==> config.mk <==
export PLATFORM = ihp-sg13g2
export DESIGN_NAME = cache_mem_arbiter_flat
export DESIGN_NICKNAME = d
export VERILOG_FILES = /design/src/rtl/cache_mem_arbiter_if.sv /design/src/rtl/cache_mem_arbiter.sv /design/src/flat_wrapper.sv
export SDC_FILE = /design/constraint.sdc
export NUM_CORES = 1
export LEC_CHECK = 0
export BUFFER_PORTS_ARGS = -buffer_cell sg13g2_buf_2
export CORE_AREA = 24 24 452 455
export DETAILED_ROUTE_END_ITERATION = 7
export DIE_AREA = 0 0 476 479
export GPL_TIMING_DRIVEN = 0
export HOLD_SLACK_MARGIN = 0.05
export PLACE_DENSITY_LB_ADDON = 0.25
export SYNTH_ARGS = -nofsm -noshare
export SYNTH_HDL_FRONTEND = slang
export SYNTH_SLANG_ARGS = --single-unit
==> constraint.sdc <==
create_clock -name clk -period 3.5 [get_ports clk]
set_input_delay 0.175 -clock clk [delete_from_list [all_inputs] [get_ports clk]]
set_output_delay 0.175 -clock clk [all_outputs]
set_load 0.1 [all_outputs]
==> src/rtl/cache_mem_arbiter_if.sv <==
// Signal bundle between the arbiter, the two caches and physical memory.
// The arbiter takes the master view; the surrounding caches/memory take the slave view.
interface cache_mem_arbiter_if #(
  parameter int LINE_WIDTH = 256,
  parameter int ADDR_WIDTH = 32
);
  logic                  icache_pmem_read;
  logic [ADDR_WIDTH-1:0] icache_pmem_address;
  logic [LINE_WIDTH-1:0] icache_pmem_rdata;
  logic                  icache_pmem_resp;

  logic                  dcache_pmem_read;
  logic                  dcache_pmem_write;
  logic [ADDR_WIDTH-1:0] dcache_pmem_address;
  logic [LINE_WIDTH-1:0] dcache_pmem_wdata;
  logic [LINE_WIDTH-1:0] dcache_pmem_rdata;
  logic                  dcache_pmem_resp;

  logic                  pmem_read;
  logic                  pmem_write;
  logic [ADDR_WIDTH-1:0] pmem_address;
  logic [LINE_WIDTH-1:0] pmem_wdata;
  logic [LINE_WIDTH-1:0] pmem_rdata;
  logic                  pmem_resp;

  modport master (
    input  icache_pmem_read, icache_pmem_address,
    output icache_pmem_rdata, icache_pmem_resp,
    input  dcache_pmem_read, dcache_pmem_write, dcache_pmem_address, dcache_pmem_wdata,
    output dcache_pmem_rdata, dcache_pmem_resp,
    output pmem_read, pmem_write, pmem_address, pmem_wdata,
    input  pmem_rdata, pmem_resp
  );

  modport slave (
    output icache_pmem_read, icache_pmem_address,
    input  icache_pmem_rdata, icache_pmem_resp,
    output dcache_pmem_read, dcache_pmem_write, dcache_pmem_address, dcache_pmem_wdata,
    input  dcache_pmem_rdata, dcache_pmem_resp,
    input  pmem_read, pmem_write, pmem_address, pmem_wdata,
    output pmem_rdata, pmem_resp
  );
endinterface

==> src/rtl/cache_mem_arbiter.sv <==
// Round-robin arbiter merging icache and dcache line traffic onto one pmem port.
// The granted request is latched so pmem sees a stable transaction until pmem_resp.
module cache_mem_arbiter #(
  parameter int LINE_WIDTH = 256,
  parameter int ADDR_WIDTH = 32
) (
  input  logic clk,
  input  logic rst,
  cache_mem_arbiter_if.master bus
);

  typedef enum logic [1:0] {
    IDLE    = 2'd0,
    SERVE_I = 2'd1,
    SERVE_D = 2'd2
  } state_e;

  state_e                state_q, state_d;
  logic                  last_d_q, last_d_d;
  logic [ADDR_WIDTH-1:0] addr_q, addr_d;
  logic [LINE_WIDTH-1:0] wdata_q, wdata_d;
  logic                  read_q, read_d;
  logic                  write_q, write_d;

  logic i_req_s, d_req_s, grant_d_s;
  logic i_resp_s, d_resp_s;

  // Next-state and arbitration decision
  always_comb begin
    i_req_s   = bus.icache_pmem_read;
    d_req_s   = bus.dcache_pmem_read | bus.dcache_pmem_write;
    // dcache wins only if it is alone or icache was not the previous loser
    grant_d_s = d_req_s & (~i_req_s | ~last_d_q);

    state_d  = state_q;
    last_d_d = last_d_q;
    addr_d   = addr_q;
    wdata_d  = wdata_q;
    read_d   = read_q;
    write_d  = write_q;

    case (state_q)
      IDLE: begin
        if (i_req_s | d_req_s) begin
          state_d  = grant_d_s ? SERVE_D : SERVE_I;
          last_d_d = grant_d_s;
          addr_d   = grant_d_s ? bus.dcache_pmem_address : bus.icache_pmem_address;
          wdata_d  = grant_d_s ? bus.dcache_pmem_wdata : {LINE_WIDTH{1'b0}};
          write_d  = grant_d_s & bus.dcache_pmem_write;
          read_d   = ~(grant_d_s & bus.dcache_pmem_write);
        end else begin
          state_d = IDLE;
        end
      end
      SERVE_I, SERVE_D: begin
        // Clearing the latch on completion keeps pmem outputs at zero in IDLE
        if (bus.pmem_resp) begin
          state_d = IDLE;
          addr_d  = {ADDR_WIDTH{1'b0}};
          wdata_d = {LINE_WIDTH{1'b0}};
          read_d  = 1'b0;
          write_d = 1'b0;
        end else begin
          state_d = state_q;
        end
      end
      default: begin
        state_d = IDLE;
        addr_d  = {ADDR_WIDTH{1'b0}};
        wdata_d = {LINE_WIDTH{1'b0}};
        read_d  = 1'b0;
        write_d = 1'b0;
      end
    endcase
  end

  // State and latched-transaction registers
  always_ff @(posedge clk) begin
    if (rst) begin
      state_q  <= IDLE;
      last_d_q <= 1'b1;
      addr_q   <= {ADDR_WIDTH{1'b0}};
      wdata_q  <= {LINE_WIDTH{1'b0}};
      read_q   <= 1'b0;
      write_q  <= 1'b0;
    end else begin
      state_q  <= state_d;
      last_d_q <= last_d_d;
      addr_q   <= addr_d;
      wdata_q  <= wdata_d;
      read_q   <= read_d;
      write_q  <= write_d;
    end
  end

  assign bus.pmem_read    = read_q;
  assign bus.pmem_write   = write_q;
  assign bus.pmem_address = addr_q;
  assign bus.pmem_wdata   = wdata_q;

  assign i_resp_s = ~rst & (state_q == SERVE_I) & bus.pmem_resp;
  assign d_resp_s = ~rst & (state_q == SERVE_D) & bus.pmem_resp;

  assign bus.icache_pmem_resp  = i_resp_s;
  assign bus.icache_pmem_rdata = i_resp_s ? bus.pmem_rdata : {LINE_WIDTH{1'b0}};
  assign bus.dcache_pmem_resp  = d_resp_s;
  assign bus.dcache_pmem_rdata = d_resp_s ? bus.pmem_rdata : {LINE_WIDTH{1'b0}};

endmodule

==> src/flat_wrapper.sv <==
// flat-port wrapper written by rule: the top's interface ports become plain ports
module cache_mem_arbiter_flat 
#(
  parameter int LINE_WIDTH = 256,
  parameter int ADDR_WIDTH = 32
)
  (clk, rst, bus_icache_pmem_read, bus_icache_pmem_address, bus_icache_pmem_rdata, bus_icache_pmem_resp, bus_dcache_pmem_read, bus_dcache_pmem_write, bus_dcache_pmem_address, bus_dcache_pmem_wdata, bus_dcache_pmem_rdata, bus_dcache_pmem_resp, bus_pmem_read, bus_pmem_write, bus_pmem_address, bus_pmem_wdata, bus_pmem_rdata, bus_pmem_resp);
  cache_mem_arbiter_if #(.LINE_WIDTH(LINE_WIDTH), .ADDR_WIDTH(ADDR_WIDTH)) bus_i ();
  input  logic clk;
  input  logic rst;
  input wire logic [$bits(bus_i.icache_pmem_read)-1:0] bus_icache_pmem_read;
  input wire logic [$bits(bus_i.icache_pmem_address)-1:0] bus_icache_pmem_address;
  output wire logic [$bits(bus_i.icache_pmem_rdata)-1:0] bus_icache_pmem_rdata;
  output wire logic [$bits(bus_i.icache_pmem_resp)-1:0] bus_icache_pmem_resp;
  input wire logic [$bits(bus_i.dcache_pmem_read)-1:0] bus_dcache_pmem_read;
  input wire logic [$bits(bus_i.dcache_pmem_write)-1:0] bus_dcache_pmem_write;
  input wire logic [$bits(bus_i.dcache_pmem_address)-1:0] bus_dcache_pmem_address;
  input wire logic [$bits(bus_i.dcache_pmem_wdata)-1:0] bus_dcache_pmem_wdata;
  output wire logic [$bits(bus_i.dcache_pmem_rdata)-1:0] bus_dcache_pmem_rdata;
  output wire logic [$bits(bus_i.dcache_pmem_resp)-1:0] bus_dcache_pmem_resp;
  output wire logic [$bits(bus_i.pmem_read)-1:0] bus_pmem_read;
  output wire logic [$bits(bus_i.pmem_write)-1:0] bus_pmem_write;
  output wire logic [$bits(bus_i.pmem_address)-1:0] bus_pmem_address;
  output wire logic [$bits(bus_i.pmem_wdata)-1:0] bus_pmem_wdata;
  input wire logic [$bits(bus_i.pmem_rdata)-1:0] bus_pmem_rdata;
  input wire logic [$bits(bus_i.pmem_resp)-1:0] bus_pmem_resp;
  assign bus_i.icache_pmem_read = bus_icache_pmem_read;
  assign bus_i.icache_pmem_address = bus_icache_pmem_address;
  assign bus_icache_pmem_rdata = bus_i.icache_pmem_rdata;
  assign bus_icache_pmem_resp = bus_i.icache_pmem_resp;
  assign bus_i.dcache_pmem_read = bus_dcache_pmem_read;
  assign bus_i.dcache_pmem_write = bus_dcache_pmem_write;
  assign bus_i.dcache_pmem_address = bus_dcache_pmem_address;
  assign bus_i.dcache_pmem_wdata = bus_dcache_pmem_wdata;
  assign bus_dcache_pmem_rdata = bus_i.dcache_pmem_rdata;
  assign bus_dcache_pmem_resp = bus_i.dcache_pmem_resp;
  assign bus_pmem_read = bus_i.pmem_read;
  assign bus_pmem_write = bus_i.pmem_write;
  assign bus_pmem_address = bus_i.pmem_address;
  assign bus_pmem_wdata = bus_i.pmem_wdata;
  assign bus_i.pmem_rdata = bus_pmem_rdata;
  assign bus_i.pmem_resp = bus_pmem_resp;
  cache_mem_arbiter #(.LINE_WIDTH(LINE_WIDTH), .ADDR_WIDTH(ADDR_WIDTH)) u_core (.clk(clk), .rst(rst), .bus(bus_i));
endmodule
==> results of run 1 <==
[area by class of cell]
cell class              count  area [µm²]
multi-input cells        1439       13500
fillers                 12600      128000
flip-flops and latches    293       14400
clock inverters             2        12.7
clock buffers              49        2220
tie cells                 293        2130
inverters                   2        18.1
diodes                     29         158
plain buffers             203        4030
repair buffers           1828       18100
[timing repair]
action,CTS,global route
setup endpoints to repair,0,0
hold buffers,259,1
endpoints found under the hold margin,259,1
[through the flow]
step           total power, W  setup slack, ps  util [%]
3_5_place_dp          0.00857             1170      26.3
3_3_place_gp          0.00842             1890      25.5
6_report               0.0119             1020      29.9
5_1_grt                0.0123              806      29.9
4_1_cts                0.0120              934      29.8
2_1_floorplan         0.00733             2100         -
[final timing paths]
path	cells after the start	start	end	slack (ps)
setup / recovery	11	bus_pmem_resp	bus_dcache_pmem_rdata[103]	1020
hold / removal	4	bus_dcache_pmem_address[11]	u_core.bus.pmem_address[11]$_SDFFE_PP0P_	140
setup reg to reg	10	u_core.state_q[0]$_SDFFE_PP0P_	u_core.bus.pmem_wdata[101]$_SDFFE_PP0P_	1240
hold reg to reg	2	u_core.bus.pmem_wdata[247]$_SDFFE_PP0P_	u_core.bus.pmem_wdata[247]$_SDFFE_PP0P_	290
[flip-flops by register name, summed over array words and instances (netlist names)]
register	count
u_core.bus.pmem_address	32
u_core.bus.pmem_write	1
u_core.last_d_q	1
u_core.bus.pmem_wdata	256
u_core.bus.pmem_read	1
u_core.state_q	2
[worst max-delay path: stages]
cell	delay (ps)
dlygate4sd3_1	380
buf_4	120
nand2_1	70
nor3_1	100
buf_2	210
buf_8	130
buf_1	350
buf_8	180
buf_1	190
and2_1	150
buf_2	230
[per-layer routing]
metal	wire (µm)	part of all wire [%]	up-vias	GRT usage (%)
Metal2	106000	46	11800	27.0
Metal1	-	-	10700	-
Metal5	1960	0.85	-	0.350
Metal3	100000	44	1109	19.6
Metal4	21300	9.3	145	3.71
[placed cells by master, fill, tap and decap left out, drive strengths merged]
cell and count:
and3 2, a21o 35, antennanp 29, nand3 289
nor4 1, nand2 258, or2 3, nor3 3
o21ai 36, dfrbpq 293, nand2b 2, nor2 5
tiehi 293, inv 4, dlygate4sd3 260, and2 514
a21oi 290, or4 1, buf 1820
[cells by family (layout without fill, tap and decap cells)]
logic type / Yosys count / after routing / share of synthesized area (%)
flops: 293 / 293 / 44.9
buf+inv: 205 / 2084 / 12.7
other cells: 1 / 322 / 0.0227
compound gates: 361 / 361 / 10.9
simple gates: 1078 / 1078 / 31.5
[power by group through the flow]
stage	Combinational (W)	Sequential [W]	Clock, W
4_1_cts	0.00376	0.00498	0.00323
2_1_floorplan	0.00145	0.00589	0
5_1_grt	0.00392	0.00500	0.00337
6_report	0.00376	0.00498	0.00318
3_3_place_gp	0.00342	0.00501	0
3_5_place_dp	0.00356	0.00502	0
==> run summary, run 1 <==
Run status -> completed
Final period util -> 70.7%
GRT Total Usage -> 12.4%
CTS tree -> built
RSZ-0062 raised after global routing -> no
Largest net degree at the start of global routing -> 9
Iter 0 DRT Violations -> 2206
Max Freq -> 0.404 GHz
First-pass GRT wire length -> 284000 µm
Via count -> 23.7k
PwrDens -> 218 nW/µm²
Syn Inst Count -> 1938
Cts repair resizes -> 0
Seq pwr share -> 41.8%
WP data arrival -> 2300 ps
Fin Hold WS -> 139 ps
Die Wd -> 476 µm
Ranking of synthesized cells by area -> dfrbpq_1, and2_1, nand3_1
Main synth FF type -> dfrbpq_1
Crit-path max FO -> 8
Final-stage net count -> 4688
Drt wl/cell -> 55.5 µm
Max-slew violations -> 0
Min Tclk post-route -> 2480 ps
Longest Clk Path Bufs -> 3
Cell area after layout -> 54600 µm²
DP Area -> 48000 µm²
Number of tapcells -> 0
Clock power frac -> 26.7%
Crit path capture type -> primary output
Dpl cells -> 3798
DRC -> 0
# IOs -> 1386
Commonest cells in the netlist -> and2_1, dfrbpq_1, nand3_1, a21oi_1, nand2_2
Slew @ Worst Pin -> 783 ps
DP Wirelength -> 206000 µm
Area leader, netlist -> dfrbpq_1
Global placement routability congestion -> 0.904
Clock root buffer -> buf_16
GR Overflow Total -> 0
CP Launch Type -> input port
Clock slew at reported path FFs -> 30 ps
Initial antenna violation count -> 39
Mapped Area -> 32000 µm²
Switching Fraction -> 31.7%
YS warnings -> 1
Worst EP required -> 3320 ps
Setup TNS -> 0 ps
Combinational Power Share -> 31.5%
Starting Density -> 17.5%
DRT Pass-1 Iters -> 5
VDD IR max -> 0.00804 V
Slew Limit Headroom -> 68.8%
Antenna-violating nets left -> 0
Max-fanout violation count -> 0
Post-Route WL -> 230000 µm
Yosys reg bits -> 293
Final hold vios -> 0
Syn_area_per_cell -> 16.5 µm²
Most frequent cell after synthesis -> and2_1
IO Port Bufs -> 1381
Switching power -> 0.00378 W
Area of the core -> 183000 µm²
Die height -> 479 µm
Synthesis-to-layout area growth -> 70.9%
Clock net sink count -> 293
Clk_skew -> 7.16 ps
Seq/Total Area, Yosys -> 44.9%
Depth of the CTS H-tree -> 3
Routed vias/inst -> 5.74
Leak -> 8390 nW
Share of layout cells above drive strength 1 -> 44.4%
Netlist cell types -> 25
Min-Delay Path Class -> input port to flip-flop
Max-cap viol count -> 0
Setup Viol. Count Final -> 0
CP Class -> input port to primary output
P_int -> 0.00813 W
Clock Latency Late Sink -> 290 ps
Row cnt -> 113
Num CTS Buffers -> 46
Yosys top cell area share -> 44.9%
Die area -> 228000 µm²
Vias in the first global route -> 23.3k
Layout Cells excl Fill -> 4138
Post-CTS setup buffers -> 0
Note: power is estimated with default switching activity, not from simulation.
==> run 2: changes to the inputs <==
Settings changed: ABC_AREA set to 1, CORE_AREA 24 24 452 455 to 24 24 453 456, DIE_AREA 0 0 476 479 to 0 0 477 480.
Clock period 3.5 ns to 2.4 ns, I/O delays scaled along.
==> run 2 against run 1 <==
- hold slack got worse by 58 ps
- non-clock buffer count increased by 13
- worst setup slack got worse by 900 ps
- global-route usage about the same
- clock power increased by 47%
- combinational power increased by 37%
- register-to-register slack got worse by 900 ps
- power increased by 43%
- count of clock-buffer cells in the layout increased by 1
- first-iteration DRC count decreased by 16%
- via count increased by 2.0%
- die area increased by 0.42%
- largest cell class unchanged
- largest power group unchanged
- highest routed layer unchanged
==> run summary, run 2 <==
YS warnings -> 1
R2r startpoint -> u_core.state_q[0]$_SDFFE_PP0P_
DP Area -> 47300 µm²
Syn_area_per_cell -> 13.9 µm²
Max-slew violations -> 0
Min-Delay Path Class -> input port to flip-flop
Final Power -> 0.0171 W
Antenna-violating nets left -> 0
Final-stage net count -> 5029
Via count -> 24.2k
Synthesis-to-layout area growth -> 73.5%
Die area -> 229000 µm²
Global placement routability congestion -> 0.754
Final period util -> 94.8%
Initial antenna violation count -> 68
Syn Inst Count -> 2257
Share of layout cells above drive strength 1 -> 38.5%
Ranking of synthesized cells by area -> dfrbpq_1, nor2_1, nand3_1
Die Wd -> 477 µm
IO Port Bufs -> 1384
Cells along the critical path -> buf_2 > dlygate4sd3_1 > inv_2 > nand2_1 > nor2_2 > buf_8 > inv_2 > buf_4 > buf_1 > buf_4 > buf_1 > nor2_1 > buf_2
Clock net sink count -> 293
Most frequent cells in the layout -> buf_2, nor2_1, nand3_1
WP data arrival -> 2150 ps
Run status -> completed
CTS tree -> built
Leak -> 8360 nW
Main synth FF type -> dfrbpq_1
Largest net degree at the start of global routing -> 11
Commonest non-fill, non-tap cell in the layout -> buf_2
Seq/Total Area, Yosys -> 45.9%
Routed vias/inst -> 5.41
Starting Density -> 17.1%
Slew @ Worst Pin -> 486 ps
R2R setup slack -> 340 ps
Start point of the critical path -> rst
Max-cap viol count -> 0
Depth of the CTS H-tree -> 3
Mapped Area -> 31300 µm²
Worst R2R End -> u_core.bus.pmem_wdata[168]$_SDFFE_PP0P_
CP max stage delay -> 390 ps
RSZ-0062 raised after global routing -> no
VDD IR max -> 0.00637 V
GR Overflow Total -> 0
DRT Pass-1 Iters -> 5
CP Class -> input port to primary output
Area leader, netlist -> dfrbpq_1
Row cnt -> 113
Slew Limit Headroom -> 80.6%
# IOs -> 1386
Min Tclk post-route -> 2270 ps
PwrDens -> 315 nW/µm²
Final hold vios -> 0
Worst EP required -> 2280 ps
Drt wl/cell -> 51.5 µm
Crit-path max FO -> 8
Longest Clk Path Bufs -> 3
CP Launch Type -> input port
Worst reg-to-reg path cell count -> 12
Commonest cells in the netlist -> nor2_1, nand3_1, dfrbpq_1, inv_1, a21oi_1
Crit path capture type -> primary output
Netlist cell types -> 19
Num CTS Buffers -> 46
Largest register FFs -> 256
Setup Viol. Count Final -> 0
Crit-path slowest cell -> dlygate4sd3_1
Cell area after layout -> 54300 µm²
Number of tapcells -> 0
Max Freq -> 0.440 GHz
Clock root buffer -> buf_16
Crit path capture -> bus_icache_pmem_rdata[83]
First-pass GRT wire length -> 285000 µm
Yosys top cell area share -> 45.9%
Yosys reg bits -> 293
Vias in the first global route -> 24.8k
DRC -> 0
Clock Latency Late Sink -> 290 ps
GRT Total Usage -> 12.4%
Filler cell count -> 12.8k
Iter 0 DRT Violations -> 1854
Area of the core -> 183000 µm²
Max-fanout violation count -> 0
Clock slew at reported path FFs -> 30 ps
Hold depth -> 3
DP Wirelength -> 208000 µm
Most frequent cell after synthesis -> nor2_1
Post-Route WL -> 230000 µm
Clk_skew -> 15.8 ps
Die height -> 480 µm
==> run 2: cell types whose count changed after synthesis, sizes merged, moves of 9 or more <==
| cell | change |
|---|---|
| nand2 | +44 |
| inv | +297 |
| nand2b | +31 |
| o21ai | -35 |
| nand3 | +36 |
| nor2 | +511 |
| and2 | -514 |
| a21o | -35 |
| buf | -9 |
==> run 2: stage by stage <==
stage / worst slack (ps) / setup TNS [ps] / hold WS (ps) / util [%] / cells
floorplan: 683 / 0 / 238 / - / 2549
global placement: 809 / 0 / 287 / 25.1 / 3933
detailed placement: -171 / -8320 / 289 / 25.8 / 4120
CTS: 9.61 / 0 / 50.8 / 29.5 / 4440
global route: 7.59 / 0 / 54.6 / 29.6 / 4475
finish: 125 / 0 / 81.1 / 29.6 / 4478
==> run 2: worst min path at each step <==
stage	startpoint	endpoint	slack (ps)
2_1_floorplan	bus_dcache_pmem_wdata[223]	u_core.bus.pmem_wdata[223]$_SDFFE_PP0P_	240
3_3_place_gp	u_core.bus.pmem_wdata[153]$_SDFFE_PP0P_	u_core.bus.pmem_wdata[153]$_SDFFE_PP0P_	290
3_5_place_dp	u_core.bus.pmem_wdata[206]$_SDFFE_PP0P_	u_core.bus.pmem_wdata[206]$_SDFFE_PP0P_	290
4_1_cts	bus_icache_pmem_address[4]	u_core.bus.pmem_address[4]$_SDFFE_PP0P_	50
5_1_grt	rst	u_core.bus.pmem_wdata[224]$_SDFFE_PP0P_	50
6_report	bus_dcache_pmem_wdata[145]	u_core.bus.pmem_wdata[145]$_SDFFE_PP0P_	80
==> run 2: layer usage <==
| layer | up-vias | routed length, µm | global-route usage, % |
|---|---|---|---|
| Metal3 | 1047 | 108000 | 20.9 |
| Metal5 | - | 10600 | 2.43 |
| Metal4 | 213 | 10500 | 1.41 |
| Metal2 | 11600 | 101000 | 25.0 |
| Metal1 | 11400 | - | - |
==> run 2: cell families (layout without fill, tap and decap cells) <==
group | after synthesis | in the layout | synth area share (%)
simple gates | 1176 | 1176 | 30.6
flops | 293 | 293 | 45.9
compound gates | 294 | 294 | 8.88
buf+inv | 493 | 2393 | 14.6
other cells | 1 | 322 | 0.0232
==> run 2: layout make-up <==
cell class                      count  area [µm²]  share of cell area (%)
Antenna cell                       29         158                   0.291
Buffer                            194        2920                    5.38
Clock buffer                       50        2250                    4.14
Inverter                          299        1650                    3.04
Multi-Input combinational cell   1470       12300                    22.7
Sequential cell                   293       14400                    26.5
Tie cell                          293        2130                    3.92
Timing Repair Buffer             1850       18500                    34.0
==> run 2: critical path: cells and delay by family <==
kind / cells / cell delay (ps)
buf+inv: 10 / 1620
simple gates: 3 / 380
==> run 2: repair_timing <==
item	4_1_cts	5_1_grt
hold endpoints to repair	269	4
pin swaps	0	2
cloned	0	0
hold buffers	270	4
gates resized for setup	1	2
setup endpoints to repair	64	78
setup buffers	0	4
==> run 2: where the power goes <==
group	switching, W	internal, W
logic	0.00367	0.00147
registers	0.000133	0.00711
clock network	0.00168	0.00300
==> run 3: changes to the inputs <==
Settings changed: REMOVE_ABC_BUFFERS set to 1, SLEW_MARGIN set to 10.
==> run 3 against run 2 <==
- clock power hardly changed
- die area stayed put
- register-to-register slack worse by 70 ps
- count of clock-buffer cells in the layout stayed put
- critical endpoint is now bus_icache_pmem_rdata[169]
- largest power group unchanged
- highest routed layer unchanged
==> run summary, run 3 (synthesis results as in run 2) <==
Final-stage net count -> 4983
Global placement routability congestion -> 0.661
DP Wirelength -> 174000 µm
Row cnt -> 113
# IOs -> 1386
Max Freq -> 0.447 GHz
Commonest non-fill, non-tap cell in the layout -> buf_2
VDD IR max -> 0.0116 V
Final period util -> 93.3%
Most frequent cells in the layout -> buf_2, nor2_1, nand3_1
GRT Total Usage -> 10.6%
Largest register FFs -> 256
IO Port Bufs -> 1385
Clock net sink count -> 293
WP data arrival -> 2120 ps
Antenna-violating nets left -> 0
Setup Viol. Count Final -> 0
Vias in the first global route -> 23.7k
Final hold vios -> 0
RSZ-0062 raised after global routing -> no
Clock slew at reported path FFs -> 30 ps
CTS tree -> built
Drt wl/cell -> 45.0 µm
Area of the core -> 183000 µm²
Crit path capture type -> primary output
Filler cell count -> 12.8k
GR Overflow Total -> 0
Clock root buffer -> buf_16
Worst EP required -> 2280 ps
Routed vias/inst -> 5.20
Starting Density -> 17.1%
Die height -> 480 µm
Leak -> 8440 nW
First-pass GRT wire length -> 250000 µm
Die Wd -> 477 µm
Slew @ Worst Pin -> 432 ps
Min Tclk post-route -> 2240 ps
Initial antenna violation count -> 8
DRC -> 0
Run status -> completed
PwrDens -> 316 nW/µm²
Slew Limit Headroom -> 82.8%
Longest Clk Path Bufs -> 3
Clk_skew -> 15.5 ps
Depth of the CTS H-tree -> 3
Number of tapcells -> 0
Largest net degree at the start of global routing -> 9
Setup TNS -> 0 ps
DRT Pass-1 Iters -> 7
Via count -> 22.9k
CP Launch Type -> input port
Max-fanout violation count -> 0
CP Class -> input port to primary output
Max-cap viol count -> 0
Iter 0 DRT Violations -> 1351
Synthesis-to-layout area growth -> 68.6%
Post-layout util -> 28.8%
Clock Latency Late Sink -> 300 ps
Max-slew violations -> 0
Min-Delay Path Class -> input port to flip-flop
Crit-path max FO -> 8
Num CTS Buffers -> 46
Post-Route WL -> 198000 µm
Share of layout cells above drive strength 1 -> 36.3%
Die area -> 229000 µm²
run 3: cell count changes in the layout (fill, tap and decap cells not counted):
cell | previous run | this run
buf_4 | 77 | 7
buf_1 | 238 | 262
buf_2 | 1412 | 1411
dlygate4sd3_1 | 274 | 318
buf_8 | 33 | 1
buf_16 | 60 | 49
antennanp | 29 | 1
run 3: power breakdown:
part / internal (W) / switching (W)
clock network: 0.00300 / 0.00167
registers: 0.00711 / 0.000132
logic: 0.00121 / 0.00352
total: 0.0113 / 0.00532
run 3: routing by layer:
metal | vias to the layer above | global-route usage [%] | routed length, µm
Metal1 | 11200 | - | -
Metal2 | 11000 | 20.6 | 84600
Metal5 | - | 0.910 | 4720
Metal3 | 595 | 20.6 | 104000
Metal4 | 85 | 0.192 | 4650
run 3: final timing paths:
check	endpoint	from	cells after the start	slack, ps
worst max-delay path	bus_icache_pmem_rdata[169]	rst	14	160
worst min-delay path	u_core.bus.pmem_address[14]$_SDFFE_PP0P_	bus_dcache_pmem_address[14]	5	130
worst max register to register	u_core.bus.pmem_wdata[199]$_SDFFE_PP0P_	u_core.last_d_q$_SDFFE_PP1P_	13	270
worst min register to register	u_core.bus.pmem_wdata[31]$_SDFFE_PP0P_	u_core.bus.pmem_wdata[31]$_SDFFE_PP0P_	2	300
run 3: final cells by class:
type | instances | area (µm²) | share of cell area, %
Multi-Input combinational cell | 1470 | 12300 | 23.4
Antenna cell | 1 | 5.44 | 0.0103
Sequential cell | 293 | 14400 | 27.2
Clock buffer | 50 | 2250 | 4.26
Tie cell | 293 | 2130 | 4.03
Inverter | 299 | 1650 | 3.13
Timing Repair Buffer | 1998 | 20000 | 37.9
run 3: repair_timing:
action,4_1_cts,5_1_grt
endpoints found under the setup margin,771,177
hold buffers,284,34
hold endpoints to repair,285,31
setup buffers,1,0
pin swaps,1,0
gates resized for setup,13,27
run 3: per-stage QoR:
step           cells  hold WS (ps)  setup WS [ps]  power, W  instance area (µm²)
6_report        4404           133            161    0.0167                52700
3_5_place_dp    4041           288          -1210    0.0116                45200
5_1_grt         4403          51.9          0.506    0.0172                52700
4_1_cts         4369          55.7           5.87    0.0167                52100
2_1_floorplan   2355           170          -2820    0.0100                30500
3_3_place_gp    3740           287          -6800    0.0117                43000
run 3: critical path: stages:
cell and delay, ps:
buf_2 140, buf_4 180, buf_1 160, buf_4 170, inv_2 40, nand2_1 60, nor2_2 50, inv_2 120
buf_2 190, buf_1 180, buf_1 190, buf_1 210, nor2_1 80, buf_2 200
